<file path="config.mk">
export PLATFORM = ihp-sg13g2
export DESIGN_NAME = mc_pad_bank_ctrl
export DESIGN_NICKNAME = d
export VERILOG_FILES = /design/src/rtl/mc_pad_bank_ctrl.sv
export SDC_FILE = /design/constraint.sdc
export NUM_CORES = 1
export LEC_CHECK = 0
export BUFFER_PORTS_ARGS = -buffer_cell sg13g2_buf_2
export CAP_MARGIN = 10
export CORE_MARGIN = 20
export CORE_UTILIZATION = 30
export DETAILED_ROUTE_END_ITERATION = 6
export PLACE_DENSITY_LB_ADDON = 0.08
export SLEW_MARGIN = 20
export SYNTH_ARGS = -nofsm -noshare
export SYNTH_HDL_FRONTEND = slang
export SYNTH_SLANG_ARGS = --single-unit
export TNS_END_PERCENT = 1
</file>
<file path="constraint.sdc">
create_clock -name clk_i -period 2.1 [get_ports clk_i]
set_input_delay 0.42 -clock clk_i [delete_from_list [all_inputs] [get_ports clk_i]]
set_output_delay 0.42 -clock clk_i [all_outputs]
set_load 0.05 [all_outputs]
</file>
<file path="src/rtl/mc_pad_bank_ctrl.sv">
// mc_pad_bank_ctrl: core-side controller for one bank of bidirectional pads.
// Per channel: registered output path, mode, OE turnaround, input sync/filter.
module mc_pad_bank_ctrl #(
    parameter int  NumPads    = 4,
    parameter int  TurnCycles = 2,
    parameter int  FiltCycles = 3,
    localparam int IdxW       = (NumPads > 1) ? $clog2(NumPads) : 1
) (
    input  logic               clk_i,
    input  logic               rst_i,
    input  logic               cfg_we_i,
    input  logic [IdxW-1:0]    cfg_idx_i,
    input  logic [1:0]         cfg_mode_i,
    input  logic               cfg_filt_en_i,
    input  logic [NumPads-1:0] core_d_i,
    input  logic [NumPads-1:0] core_oe_i,
    output logic [NumPads-1:0] core_d_o,
    output logic [NumPads-1:0] core_rise_o,
    output logic [NumPads-1:0] pad_d_o,
    output logic [NumPads-1:0] pad_oe_o,
    input  logic [NumPads-1:0] pad_d_i,
    output logic               busy_o
);

    localparam int CntW = (TurnCycles > 1) ? $clog2(TurnCycles) : 1;
    localparam int FcW  = $clog2(FiltCycles + 1);

    localparam logic [CntW-1:0] TurnLast =
        CntW'((TurnCycles > 0) ? TurnCycles - 1 : 0);
    localparam logic [FcW-1:0]  FiltLast = FcW'(FiltCycles - 1);

    typedef enum logic [1:0] {
        MODE_IN    = 2'b00,
        MODE_OUT   = 2'b01,
        MODE_BIDIR = 2'b10,
        MODE_OFF   = 2'b11
    } mode_e;

    typedef enum logic [1:0] {
        ST_IDLE,
        ST_WAIT,
        ST_DRIVE
    } oe_state_e;

    logic [NumPads-1:0] waiting;

    for (genvar n = 0; n < NumPads; n++) begin : g_ch
        mode_e           mode_q;
        logic            filt_q;
        logic            cfg_hit;
        logic            filt_toggle;
        logic            req;
        oe_state_e       st_q;
        logic [CntW-1:0] cnt_q;
        logic            oe_q;
        logic            dout_q;
        logic            s1_q;
        logic            s2_q;
        logic            cd_q;
        logic            cd_d1_q;
        logic            rise_q;
        logic [FcW-1:0]  fcnt_q;

        assign cfg_hit     = cfg_we_i && (cfg_idx_i == IdxW'(n));
        assign filt_toggle = cfg_hit && (cfg_filt_en_i != filt_q);

        // Drive request decoded from the currently effective mode
        always_comb begin
            req = 1'b0;
            unique case (mode_q)
                MODE_IN:    req = 1'b0;
                MODE_OUT:   req = 1'b1;
                MODE_BIDIR: req = core_oe_i[n];
                MODE_OFF:   req = 1'b0;
                default:    req = 1'b0;
            endcase
        end

        // Channel configuration, takes effect the cycle after the write
        always_ff @(posedge clk_i or posedge rst_i) begin
            if (rst_i) begin
                mode_q <= MODE_IN;
                filt_q <= 1'b0;
            end else if (cfg_hit) begin
                mode_q <= mode_e'(cfg_mode_i);
                filt_q <= cfg_filt_en_i;
            end
        end

        // OE turnaround FSM: delayed assertion, immediate release
        always_ff @(posedge clk_i or posedge rst_i) begin
            if (rst_i) begin
                st_q  <= ST_IDLE;
                cnt_q <= '0;
                oe_q  <= 1'b0;
            end else begin
                unique case (st_q)
                    ST_IDLE: begin
                        cnt_q <= '0;
                        if (req) begin
                            if (TurnCycles == 0) begin
                                st_q <= ST_DRIVE;
                                oe_q <= 1'b1;
                            end else begin
                                st_q <= ST_WAIT;
                            end
                        end
                    end
                    ST_WAIT: begin
                        if (!req) begin
                            st_q  <= ST_IDLE;
                            cnt_q <= '0;
                        end else if (cnt_q == TurnLast) begin
                            st_q  <= ST_DRIVE;
                            oe_q  <= 1'b1;
                            cnt_q <= '0;
                        end else begin
                            cnt_q <= cnt_q + CntW'(1);
                        end
                    end
                    ST_DRIVE: begin
                        if (!req) begin
                            st_q <= ST_IDLE;
                            oe_q <= 1'b0;
                        end
                    end
                    default: begin
                        st_q  <= ST_IDLE;
                        cnt_q <= '0;
                        oe_q  <= 1'b0;
                    end
                endcase
            end
        end

        // Output data register, held low while the channel is off
        always_ff @(posedge clk_i or posedge rst_i) begin
            if (rst_i) begin
                dout_q <= 1'b0;
            end else begin
                dout_q <= core_d_i[n] && (mode_q != MODE_OFF);
            end
        end

        // Two-flop synchroniser for the asynchronous pad input
        always_ff @(posedge clk_i or posedge rst_i) begin
            if (rst_i) begin
                s1_q <= 1'b0;
                s2_q <= 1'b0;
            end else begin
                s1_q <= pad_d_i[n];
                s2_q <= s1_q;
            end
        end

        // Glitch filter: accept a new level after FiltCycles stable samples
        always_ff @(posedge clk_i or posedge rst_i) begin
            if (rst_i) begin
                cd_q   <= 1'b0;
                fcnt_q <= '0;
            end else begin
                if (mode_q == MODE_OFF) begin
                    cd_q   <= 1'b0;
                    fcnt_q <= '0;
                end else if (!filt_q) begin
                    cd_q   <= s2_q;
                    fcnt_q <= '0;
                end else if (s2_q != cd_q) begin
                    if (fcnt_q == FiltLast) begin
                        cd_q   <= s2_q;
                        fcnt_q <= '0;
                    end else begin
                        fcnt_q <= fcnt_q + FcW'(1);
                    end
                end else begin
                    fcnt_q <= '0;
                end
                if (filt_toggle) begin
                    fcnt_q <= '0;
                end
            end
        end

        // Registered rising-edge flag on the accepted input level
        always_ff @(posedge clk_i or posedge rst_i) begin
            if (rst_i) begin
                cd_d1_q <= 1'b0;
                rise_q  <= 1'b0;
            end else begin
                cd_d1_q <= cd_q;
                rise_q  <= cd_q && !cd_d1_q && (mode_q != MODE_OFF);
            end
        end

        assign pad_oe_o[n]    = oe_q;
        assign pad_d_o[n]     = dout_q;
        assign core_d_o[n]    = cd_q;
        assign core_rise_o[n] = rise_q;
        assign waiting[n]     = (st_q == ST_WAIT);
    end

    assign busy_o = |waiting;

endmodule

</file>
# ---- Word-level counts from Yosys, hierarchy flattened
# Cells that the tools add are included.
dict set report totals {
  regBits 60
  latchBits 0
  mem_bits_rw 0
  mem_bits_ro 0
  output_inout_bits 17
  mem_count 0
}
dict set report classes {
  addsub 8
  mul 0
  n_div 0
  magnitude_cmp 0
  eq_ne 67
  shift 0
  n_mux 88
  bitwise_logic 4
  n_reduce_logical 50
}
# operator count
set ops {}
lappend ops {{2-bit 2-to-1 mux} 36}
lappend ops {{2-bit equality test, second input constant} 18}
lappend ops {{1-bit 2-to-1 mux} 36}
lappend ops {{2-bit != test, second input constant} 12}
lappend ops {{3-bit by 1-bit != test with 1-bit output, second input constant} 8}
lappend ops {{1-bit one-hot mux with 3 select lines} 8}
lappend ops {{2-bit one-hot mux with 3 select lines} 4}
lappend ops {{1-bit logical AND} 20}
lappend ops {{2-bit by 1-bit equality test with 1-bit output, second input constant} 9}
lappend ops {{2-bit logical NOT} 9}
lappend ops {{2-bit by 1-bit != test with 1-bit output, second input constant} 8}
lappend ops {{4-bit AND reduction} 4}
lappend ops {{3-bit by 2-bit != test with 1-bit output, second input constant} 4}
lappend ops {{3-bit AND reduction} 4}
lappend ops {{2-bit by 1-bit adder with 2-bit output, second input constant} 4}
lappend ops {{1-bit != test} 8}
lappend ops {{1-bit one-hot mux with 2 select lines} 4}
lappend ops {{2-bit AND reduction} 4}
lappend ops {{2-bit OR reduction} 4}
lappend ops {{1-bit adder, second input constant} 4}
lappend ops {{1-bit logical NOT} 4}
lappend ops {{1-bit NOT} 4}
lappend ops {{4-bit OR reduction} 1}

# ---- Depth between registers and ports, before layout
# Gate-level depths: netlist of run 1.
dict set report depth {
  depth_word 6
  depth_mapped 3
}

# ---- Worst setup path after synthesis of run 1
# No wires, ideal clock.
dict set report synth_path {
  path_type {register to output}
  start {register g_ch[2].st_q[0]}
  end {output port busy_o}
  arrival_time_ps 688
  required_time_ps 1680
  slack_ps 992
  path_stages_with_launch 4
  path_buffers 0
  cell_sequence {dfrbpq_1 > nor2b_1 > nor2_1 > nand3_1}
}
dict set report synth_between {
  elab_chain_cells 2
}
# element line_no
set synth_rtl {}
lappend synth_rtl {{from (decl)} 53} ;# oe_state_e st_q;
lappend synth_rtl {{from (signal assigned)} 93} ;# st_q <= ST_IDLE;
lappend synth_rtl {{from (signal assigned)} 102} ;# st_q <= ST_DRIVE;
lappend synth_rtl {{from (signal assigned)} 105} ;# st_q <= ST_WAIT;
lappend synth_rtl {{2-bit by 1-bit equality test with 1-bit output} 199} ;# assign waiting[n] = (st_q == ST_WAIT);
lappend synth_rtl {{4-bit OR reduction} 202} ;# assign busy_o = |waiting;
lappend synth_rtl {{to (decl)} 22} ;# output logic busy_o
# No other way between the ends.

# ---- Worst setup path after layout of run 1
# Ends and elaborated chain as after synthesis.

==> metrics.cfg, run 1 <==
[timing]
clock.fmax_ghz = 0.704
worst_slew_pin_slew_ns = 0.223
final.min_clock_period_ns = 1.42
slew_viol_final = 0
rsz0062_at_grt = no
fin_worst_skew_ns = 0.00199
slew_headroom = 0.911
hold_viol = 0
final.setup.tns_ns = 0
min_period_over_period = 0.676
setup_viol = 0
drv_fanout = 1

[worst_setup_path]
crit_arrival_ns = 1.00
worstPathCellList = nor2b_1 > nor2_1 > nand3_1 > buf_2
cp.depth = 4
end_kind = output pin
crit_path_max_incr_delay_ns = 0.22
worst_path_dominant_cell_family = simple AND/OR/NAND/NOR gates
crit_fanout = 6
crit_slowest_cell = dfrbpq_1
cp_data_required_time_ns = 1.68
path_class = flop to output pin
startpoint_type = flop
crit_buf_inv = 1
ff2ff_path_depth = 3

[final_layout]
syn_to_final_growth_pct = 15.2
fin_cells = 270
fill_cells = 951
layout-drive-gt1-share = 0.211
fin_nets = 288
fin_util = 0.354
fin_area_um2 = 5290
antennaDiodeCount = 0

[logic_synthesis]
synthTopCellsByArea = dfrbpq_1, nand2b_1, mux2_1, nand3b_1, a221oi_1
synth_seq_area_share = 0.641
yosys_warnings = 1
postSynthCellCount = 219
synth_area_leader_cell = dfrbpq_1
synth_top_area_frac = 0.641
synthesis.area_um2 = 4590
ys_seq_elements = 60
syn_area_per_cell_um2 = 21.0
synthesis.nets = 239
ys_types = 21

[global_routing]
track_usage = 0.0397
grt_overflow = 0
antenna_found_initial = 0
grt_pass1_vias = 1746
grt_max_degree = 17
grt_pass1_wl_um = 11300

[cts]
htree_num_levels = 4
root_buffer = buf_4
clock_latency_ns = 0.33
cts_buffer_depth = 2
clock-sinks = 60
path_clk_slew_ns = 0.03
cts_resized = 0
post-cts-setup-buffers = 0
ctsHoldBuffers = 0
cts_buffers = 17
cts_tree = done

[detailed_routing]
drtIter0Drc = 37
drtPass1Iterations = 4
route.detailed.drc = 0
vias = 1565
routed_wirelength_um = 7110
post_drt_via_cell_ratio = 5.80
ant_nets = 0
wire_per_inst_um = 26.3

[floorplan]
pin_count = 37
rows = 32
start_util = 0.308
die-area_um2 = 26800
die_w_um = 164
nWellTaps = 0
coreArea_um2 = 14900
dieHeight_um = 164

[place]
dp_cells = 249
gp_congestion = 0.485
io_buffers = 36
hpwl_um = 5300
place_area_um2 = 4870

[power_and_ir_drop]
power_w = 0.00326
max-vdd-ir-drop_mv = 5.23
leakagePower_nw = 631
p_per_area_nw_per_um2 = 617

[run_status]
violations = max-fanout violations
status = complete, but fails checks

[min_path]
hp-class = input pin to flop
hold_depth = 1

[flow_run]
maxCapViolCount = 0

==> cell usage after synthesis <==
| cell type | n |
|---|---|
| dfrbpq_1 | 60 |
| nand2b_1 | 36 |
| buf_1 | 16 |
| inv_1 | 13 |
| a21oi_1 | 12 |
| mux2_1 | 12 |
| nand3b_1 | 12 |
| a221oi_1 | 8 |
| a22oi_1 | 8 |
| and3_1 | 8 |
| and2_1 | 5 |
| nand3_1 | 5 |
| a21o_1 | 4 |
| o21ai_1 | 4 |
| xor2_1 | 4 |
| nor2b_1 | 3 |
| nor2b_2 | 3 |
| nor2_1 | 2 |
| or2_1 | 2 |
| nand2_1 | 1 |
| nand2_2 | 1 |
==> sequential cells by signal (all words and copies together) (netlist names) <==
register / count
g_ch.fcnt_q: 8
g_ch.mode_q: 8
g_ch.st_q: 8
g_ch.cd_d1_q: 4
g_ch.cd_q: 4
g_ch.cnt_q: 4
g_ch.dout_q: 4
g_ch.filt_q: 4
g_ch.oe_q: 4
g_ch.rise_q: 4
g_ch.s1_q: 4
g_ch.s2_q: 4
==> path summary, 6_finish.rpt <==
path,start,endpoint,slack [ns]
max,g_ch[2].st_q[0]$_DFFE_PP0P_,busy_o,0.68
min,pad_d_i[3],g_ch[3].s1_q$_DFF_PP0_,0.18
max reg2reg,g_ch[1].mode_q[1]$_DFFE_PP0P_,g_ch[1].cnt_q$_DFFE_PP0N_,1.34
min reg2reg,g_ch[0].s1_q$_DFF_PP0_,g_ch[0].s2_q$_DFF_PP0_,0.19
max in group asynchronous,rst_i,g_ch[3].fcnt_q[0]$_DFF_PP0_,1.24
min in group asynchronous,rst_i,g_ch[0].oe_q$_DFFE_PP0P_,0.33
==> cell usage in the layout (no fill, tap or decap) <==
master     n
nand2b_1  36
mux2_1    12
nor2_1     2
nand2_2    1
nor2b_2    3
nand3b_1  12
a21oi_1   12
inv_1     17
a221oi_1   8
o21ai_1    4
buf_1     10
xor2_1     4
nor2b_1    3
buf_8     16
nand3_1    5
dfrbpq_1  60
nand2_1    1
and2_1     5
or2_1      2
and3_1     8
a22oi_1    8
buf_2     36
buf_4      1
a21o_1     4
==> report_power, final <==
group / internal (W) / total, W / switching [W]
sequential: 0.00179 / 0.00190 / 0.000113
combinational: 0.000212 / 0.000462 / 0.000250
clock: 0.000578 / 0.000897 / 0.000319
==> stage by stage <==
stage,setup slack (ns),hold WS [ns]
6_report,0.680,0.177
4_1_cts,0.642,0.157
2_1_floorplan,0.420,0.184
3_5_place_dp,0.872,0.185
3_3_place_gp,0.890,0.184
5_1_grt,0.580,0.142
==> metal layers <==
metal / vias up / track usage / wire (µm)
Metal4: 0 / 0 / 0
Metal5: - / 0 / 0
Metal1: 894 / - / -
Metal3: 0 / 0.0704 / 3370
Metal2: 671 / 0.0905 / 3740
==> area by class of cell <==
cell class	count	area [µm²]	share of cell area
clock buffer	17	392	0.0742
clock inverter	4	21.8	0.00412
inverter	13	70.8	0.0134
multi-input combinational	130	1460	0.277
sequential	60	2940	0.556
timing repair buffer	46	399	0.0755
==> logic make-up (layout without fill, tap and decap cells) <==
family | Yosys count | in the layout | synth area share
buffers and inverters | 29 | 80 | 0.0407
AO/OA/AOI/OAI | 36 | 36 | 0.0869
multiplexers | 12 | 12 | 0.0475
flip-flops | 60 | 60 | 0.641
AND/OR/NAND/NOR | 78 | 78 | 0.172
XOR/XNOR | 4 | 4 | 0.0127
(Power assumes the default switching activity.)
==> run 2: changes to the inputs <==
--- a/config.mk
+++ b/config.mk
@@ -5,6 +5,7 @@
 export SDC_FILE = /design/constraint.sdc
 export NUM_CORES = 1
 export LEC_CHECK = 0
+export ABC_AREA = 1
 export BUFFER_PORTS_ARGS = -buffer_cell sg13g2_buf_2
 export CAP_MARGIN = 10
 export CORE_MARGIN = 20
==> constraint.sdc (replaced) <==
create_clock -name clk_i -period 1.41 [get_ports clk_i]
set_input_delay 0.282 -clock clk_i [delete_from_list [all_inputs] [get_ports clk_i]]
set_output_delay 0.282 -clock clk_i [all_outputs]
set_load 0.05 [all_outputs]
==> run 2 against run 1 <==
  * The run still ends with max-fanout violations unresolved
  * Via count rose by 11%
  * Utilization rose by 0.16 points
  * Sequential power rose by 51%
  * Worst hold slack got worse by 0.13 ns
  * Highest routed layer is now Metal4
  * Die area rose by 1.1%
  * Clock power rose by 48%
  * Critical endpoint unchanged
  * Non-clock buffer count fell by 1
==> metrics.cfg, run 2 <==
[run_status]
status = complete, but fails checks
violations = max-fanout violations

[final_layout]
antennaDiodeCount = 0
reg.largest.list = g_ch.fcnt_q: 8 flops, g_ch.mode_q: 8 flops, g_ch.st_q: 8 flops
fin_nets = 338
fin_area_um2 = 5350
syn_to_final_growth_pct = 15.0
layout_commonest_cell = nand2_1
layout-drive-gt1-share = 0.228
layout_common_cells = nand2_1, dfrbpq_1, buf_2
fin_util = 0.356
fill_cells = 966

[global_routing]
grt_overflow = 0
grt_pass1_wl_um = 11600
antenna_found_initial = 0
grt_max_degree = 17
grt_pass1_vias = 1924
track_usage = 0.0396

[detailed_routing]
ant_nets = 0
wire_per_inst_um = 22.1
post_drt_via_cell_ratio = 5.45
drtIter0Drc = 36
routed_wirelength_um = 7070
drtPass1Iterations = 4
vias = 1743
route.detailed.drc = 0

[floorplan]
coreArea_um2 = 15000
die-area_um2 = 27100
dieHeight_um = 165
start_util = 0.309
rows = 32
nWellTaps = 0
die_w_um = 165
pin_count = 37

[cts]
cts_tree = done
cts_buffer_depth = 2
path_clk_slew_ns = 0.03
root_buffer = buf_4
cts_resized = 0
clock-sinks = 60
post-cts-setup-buffers = 0
cts_buffers = 17
ctsHoldBuffers = 0
clock_latency_ns = 0.33
htree_num_levels = 4

[worst_setup_path]
startpoint_type = flop
ff2ff_path_depth = 6
end_kind = output pin
crit_arrival_ns = 0.91
cp_data_required_time_ns = 1.13
r2r_end = g_ch[1].st_q[0]$_DFFE_PP0P_
rr_startpoint = g_ch[1].mode_q[1]$_DFFE_PP0P_
crit_fanout = 3
path_class = flop to output pin
r2r_slack_ns = 0.64

[timing]
rsz0062_at_grt = no
setup_viol = 0
min_period_over_period = 0.848
slew_headroom = 0.890
hold_viol = 0
final.min_clock_period_ns = 1.20
worst_slew_pin_slew_ns = 0.277
whs_ns = 0.0425
final.setup.tns_ns = 0
slew_viol_final = 0
fin_worst_skew_ns = 0.00469
drv_fanout = 1
clock.fmax_ghz = 0.836

[logic_synthesis]
ys_dominant_reg_cell = dfrbpq_1
synthTopCellsByArea = dfrbpq_1, nand2_1, o21ai_1, inv_1, nand3_1
yosys_warnings = 1
synthTopCellsByCount = nand2_1, dfrbpq_1, inv_1, o21ai_1, nand3_1
yosysMostFrequentCell = nand2_1
synthesis.nets = 292
synthesis.area_um2 = 4650
ys_seq_elements = 60
synth_top_area_frac = 0.632
postSynthCellCount = 272
synth_area_leader_cell = dfrbpq_1
syn_area_per_cell_um2 = 17.1
synth_seq_area_share = 0.632
ys_types = 21

[place]
hpwl_um = 5470
place_area_um2 = 4940
io_buffers = 36
gp_congestion = 0.475

[power_and_ir_drop]
leakagePower_nw = 632
switching_share = 0.225
seqPwrFrac = 0.575
internal-power_w = 0.00387
p_per_area_nw_per_um2 = 934
power_w = 0.00500
max-vdd-ir-drop_mv = 17.5
power_frac_comb = 0.159
p_clk_frac = 0.266
switching_power_w = 0.00113

[flow_run]
maxCapViolCount = 0

[min_path]
hold_depth = 1
worstHoldStart = pad_d_i[2]
hp-class = input pin to flop
min_to = g_ch[2].s1_q$_DFF_PP0_

run 2: worst max-delay path by stage:
stage / from / endpoint / slack, ns / cells after the start
after global routing: g_ch[0].st_q[1]$_DFFE_PP0P_ / busy_o / 0.13 / 4
final: g_ch[3].st_q[1]$_DFFE_PP0P_ / busy_o / 0.21 / 4
after global placement: cfg_idx_i[1] / g_ch[1].fcnt_q[1]$_DFF_PP0_ / 0.42 / 5
after detailed placement: cfg_idx_i[1] / g_ch[1].fcnt_q[0]$_DFF_PP0_ / 0.40 / 5
after CTS: g_ch[0].st_q[1]$_DFFE_PP0P_ / busy_o / 0.19 / 4
after floorplan: g_ch[3].st_q[1]$_DFFE_PP0P_ / busy_o / 0.38 / 3
run 2: cell families after synthesis:
kind of cell | after synthesis | share of synthesized area
compound gates | 27 | 0.0526
xor+xnor | 7 | 0.0218
flops | 60 | 0.632
simple gates | 123 | 0.218
buf+inv | 55 | 0.0756
run 2: critical path, cell delays in order (launching register included):
cell and delay [ns]:
dfrbpq_1 0.20, inv_1 0.06, nand2_1 0.05, nand4_1 0.11, buf_2 0.16
run 2: power by group through the flow:
stage	logic, W	clock network [W]	registers (W)
CTS	0.000810	0.00137	0.00288
global route	0.000892	0.00144	0.00290
finish	0.000794	0.00133	0.00287
detailed placement	0.000810	0	0.00290
global placement	0.000810	0	0.00290
floorplan	0.000636	0	0.00286
run 2: area by class of cell:
type | instances | area, µm² | area share
clock buffers | 17 | 392 | 0.0732
clock inverters | 4 | 21.8 | 0.00407
inverters | 37 | 220 | 0.0410
multi-input cells | 157 | 1360 | 0.255
flip-flops and latches | 60 | 2940 | 0.549
repair buffers | 45 | 415 | 0.0777
run 2: metrics by stage:
| stage | instances | setup slack, ns |
|---|---|---|
| after floorplan | 272 | 0.384 |
| after global placement | 299 | 0.419 |
| after detailed placement | 299 | 0.402 |
| after CTS | 320 | 0.187 |
| after global routing | 320 | 0.126 |
| final | 320 | 0.214 |
run 2: routing by layer:
metal   share of wire  wire length [µm]  vias to the layer above  track usage
Metal5              0                 0                        -            0
Metal4         0.0018                13                        0            0
Metal3           0.48              3390                        6       0.0724
Metal2           0.52              3670                      752       0.0875
Metal1              -                 -                      985            -
==> run 3: changes to the inputs <==
==> constraint.sdc (replaced) <==
create_clock -name clk_i -period 1.18 [get_ports clk_i]
set_input_delay 0.236 -clock clk_i [delete_from_list [all_inputs] [get_ports clk_i]]
set_output_delay 0.236 -clock clk_i [all_outputs]
set_load 0.05 [all_outputs]
==> run 3 against run 2 <==
  * The run still ends with max-fanout violations unresolved
  * First-iteration DRC count grew 72%
  * Sequential cell count is the same
  * Cell count grew 1.9%
  * Sequential power grew 20%
  * Critical endpoint unchanged
==> metrics.cfg, run 3 (synthesis results as in run 2) <==
[timing]
slew_viol_final = 0
hold_viol = 0
clock.fmax_ghz = 0.920
rsz0062_at_grt = no
final.setup.tns_ns = 0
fin_worst_skew_ns = 0.00319
drv_fanout = 1
worst_slew_pin_slew_ns = 0.262
slew_headroom = 0.896
setup_viol = 0
setup_slack_ns = 0.0927
final.min_clock_period_ns = 1.09
min_period_over_period = 0.921

[place]
io_buffers = 36
place_area_um2 = 4940
gp_congestion = 0.480
preCtsSetupSlack_ns = 0.214
hpwl_um = 5400

[min_path]
hold_depth = 2
min_to = g_ch[2].dout_q$_DFF_PP0_
worstHoldStart = core_d_i[2]
hp-class = input pin to flop

[worst_setup_path]
crit_buf_inv = 2
cp_data_required_time_ns = 0.94
worstPathCellList = inv_2 > nand2_2 > nand4_1 > buf_4
path_class = flop to output pin
crit_arrival_ns = 0.85
crit_fanout = 3
crit_slowest_cell = dfrbpq_2
startpoint_type = flop
end_kind = output pin
r2r_end = g_ch[1].cnt_q$_DFFE_PP0N_
r2r_slack_ns = 0.42
worst_path_dominant_cell_family = flip-flops
ff2ff_path_depth = 6
rr_startpoint = g_ch[1].mode_q[1]$_DFFE_PP0P_
crit_path_max_incr_delay_ns = 0.20

[detailed_routing]
drtPass1Iterations = 4
wire_per_inst_um = 21.8
ant_nets = 0
post_drt_via_cell_ratio = 5.35
vias = 1745
route.detailed.drc = 0
drtIter0Drc = 62
wirelength_metal2_um = 3670
routed.top_layer = Metal4
metal3RoutedLength_um = 3450
routed_wirelength_um = 7120
metal4_length_um = 8

[global_routing]
grt_pass1_wl_um = 11300
grt_max_degree = 17
track_usage = 0.0393
grt_overflow = 0
grt_pass1_vias = 1930
antenna_found_initial = 0

[cts]
cts_tree = done
cts_buffers = 17
clock_latency_ns = 0.33
path_clk_slew_ns = 0.03
root_buffer = buf_4
cts_buffer_depth = 2
clock-sinks = 60
htree_num_levels = 4

[final_layout]
layout_commonest_cell = nand2_1
fin_nets = 344
antennaDiodeCount = 0
fin_area_um2 = 5460
layout-drive-gt1-share = 0.255
reg.largest.list = g_ch.fcnt_q: 8 flops, g_ch.mode_q: 8 flops, g_ch.st_q: 8 flops
syn_to_final_growth_pct = 17.3
layout_common_cells = nand2_1, dfrbpq_1, buf_2

[floorplan]
dieHeight_um = 165
nWellTaps = 0
rows = 32
pin_count = 37
die-area_um2 = 27100
coreArea_um2 = 15000
start_util = 0.309
die_w_um = 165

[power_and_ir_drop]
seqPwrFrac = 0.571
leakagePower_nw = 626
p_clk_frac = 0.266
switching_share = 0.227
power_frac_comb = 0.163
max-vdd-ir-drop_mv = 18.8
switching_power_w = 0.00137
internal-power_w = 0.00465
p_per_area_nw_per_um2 = 1100

[run_status]
status = complete, but fails checks
violations = max-fanout violations

[flow_run]
maxCapViolCount = 0

-- run 3: worst register-to-register path, delay by kind of cell, from the launching register on --
kind | cells | stage delay (ns)
flops | 1 | 0.21
simple gates | 5 | 0.37
compound gates | 1 | 0.05
-- run 3: metrics by stage --
stage | hold slack [ns] | std cells | util | total power, W
6_report | 0.0552 | 326 | 0.363 | 0.00603
5_1_grt | 0.0185 | 326 | 0.363 | 0.00630
4_1_cts | 0.0395 | 325 | 0.361 | 0.00606
3_5_place_dp | 0.186 | 300 | 0.329 | 0.00443
3_3_place_gp | 0.186 | 300 | 0.329 | 0.00443
2_1_floorplan | 0.184 | 272 | - | 0.00417
-- run 3: what timing repair did --
action,in CTS,in global routing
hold buffers,4,0
setup endpoints to repair,0,1
setup buffers,0,1
endpoints found under the hold margin,4,0
resized for setup,0,12
-- run 3: power groups by stage --
stage | Sequential (W) | Clock, W | Combinational [W]
detailed placement | 0.00346 | 0 | 0.000969
global placement | 0.00346 | 0 | 0.000968
CTS | 0.00343 | 0.00165 | 0.000980
finish | 0.00344 | 0.00161 | 0.000981
global route | 0.00348 | 0.00173 | 0.00110
floorplan | 0.00341 | 0 | 0.000760
-- run 3: how the worst max path moves through the flow --
stage / start / to / depth (start not counted)
floorplan: g_ch[3].st_q[1]$_DFFE_PP0P_ / busy_o / 3
finish: g_ch[0].st_q[1]$_DFFE_PP0P_ / busy_o / 4
CTS: g_ch[0].st_q[1]$_DFFE_PP0P_ / busy_o / 4
global placement: cfg_idx_i[1] / g_ch[1].fcnt_q[1]$_DFF_PP0_ / 5
detailed placement: cfg_idx_i[1] / g_ch[1].fcnt_q[1]$_DFF_PP0_ / 5
global route: g_ch[1].st_q[1]$_DFFE_PP0P_ / busy_o / 4
-- run 3: cell type report --
| cell class | instances | area (µm²) |
|---|---|---|
| clock buffers | 17 | 392 |
| clock inverters | 4 | 21.8 |
| fillers | 970 | 9580 |
| inverters | 37 | 225 |
| multi-input cells | 157 | 1380 |
| flip-flops and latches | 60 | 2950 |
| repair buffers | 51 | 499 |
-- run 3: per-layer routing --
layer / up-vias / track usage
Metal5: - / 0
Metal2: 738 / 0.0853
Metal3: 6 / 0.0729
Metal4: 0 / 0
Metal1: 1001 / -
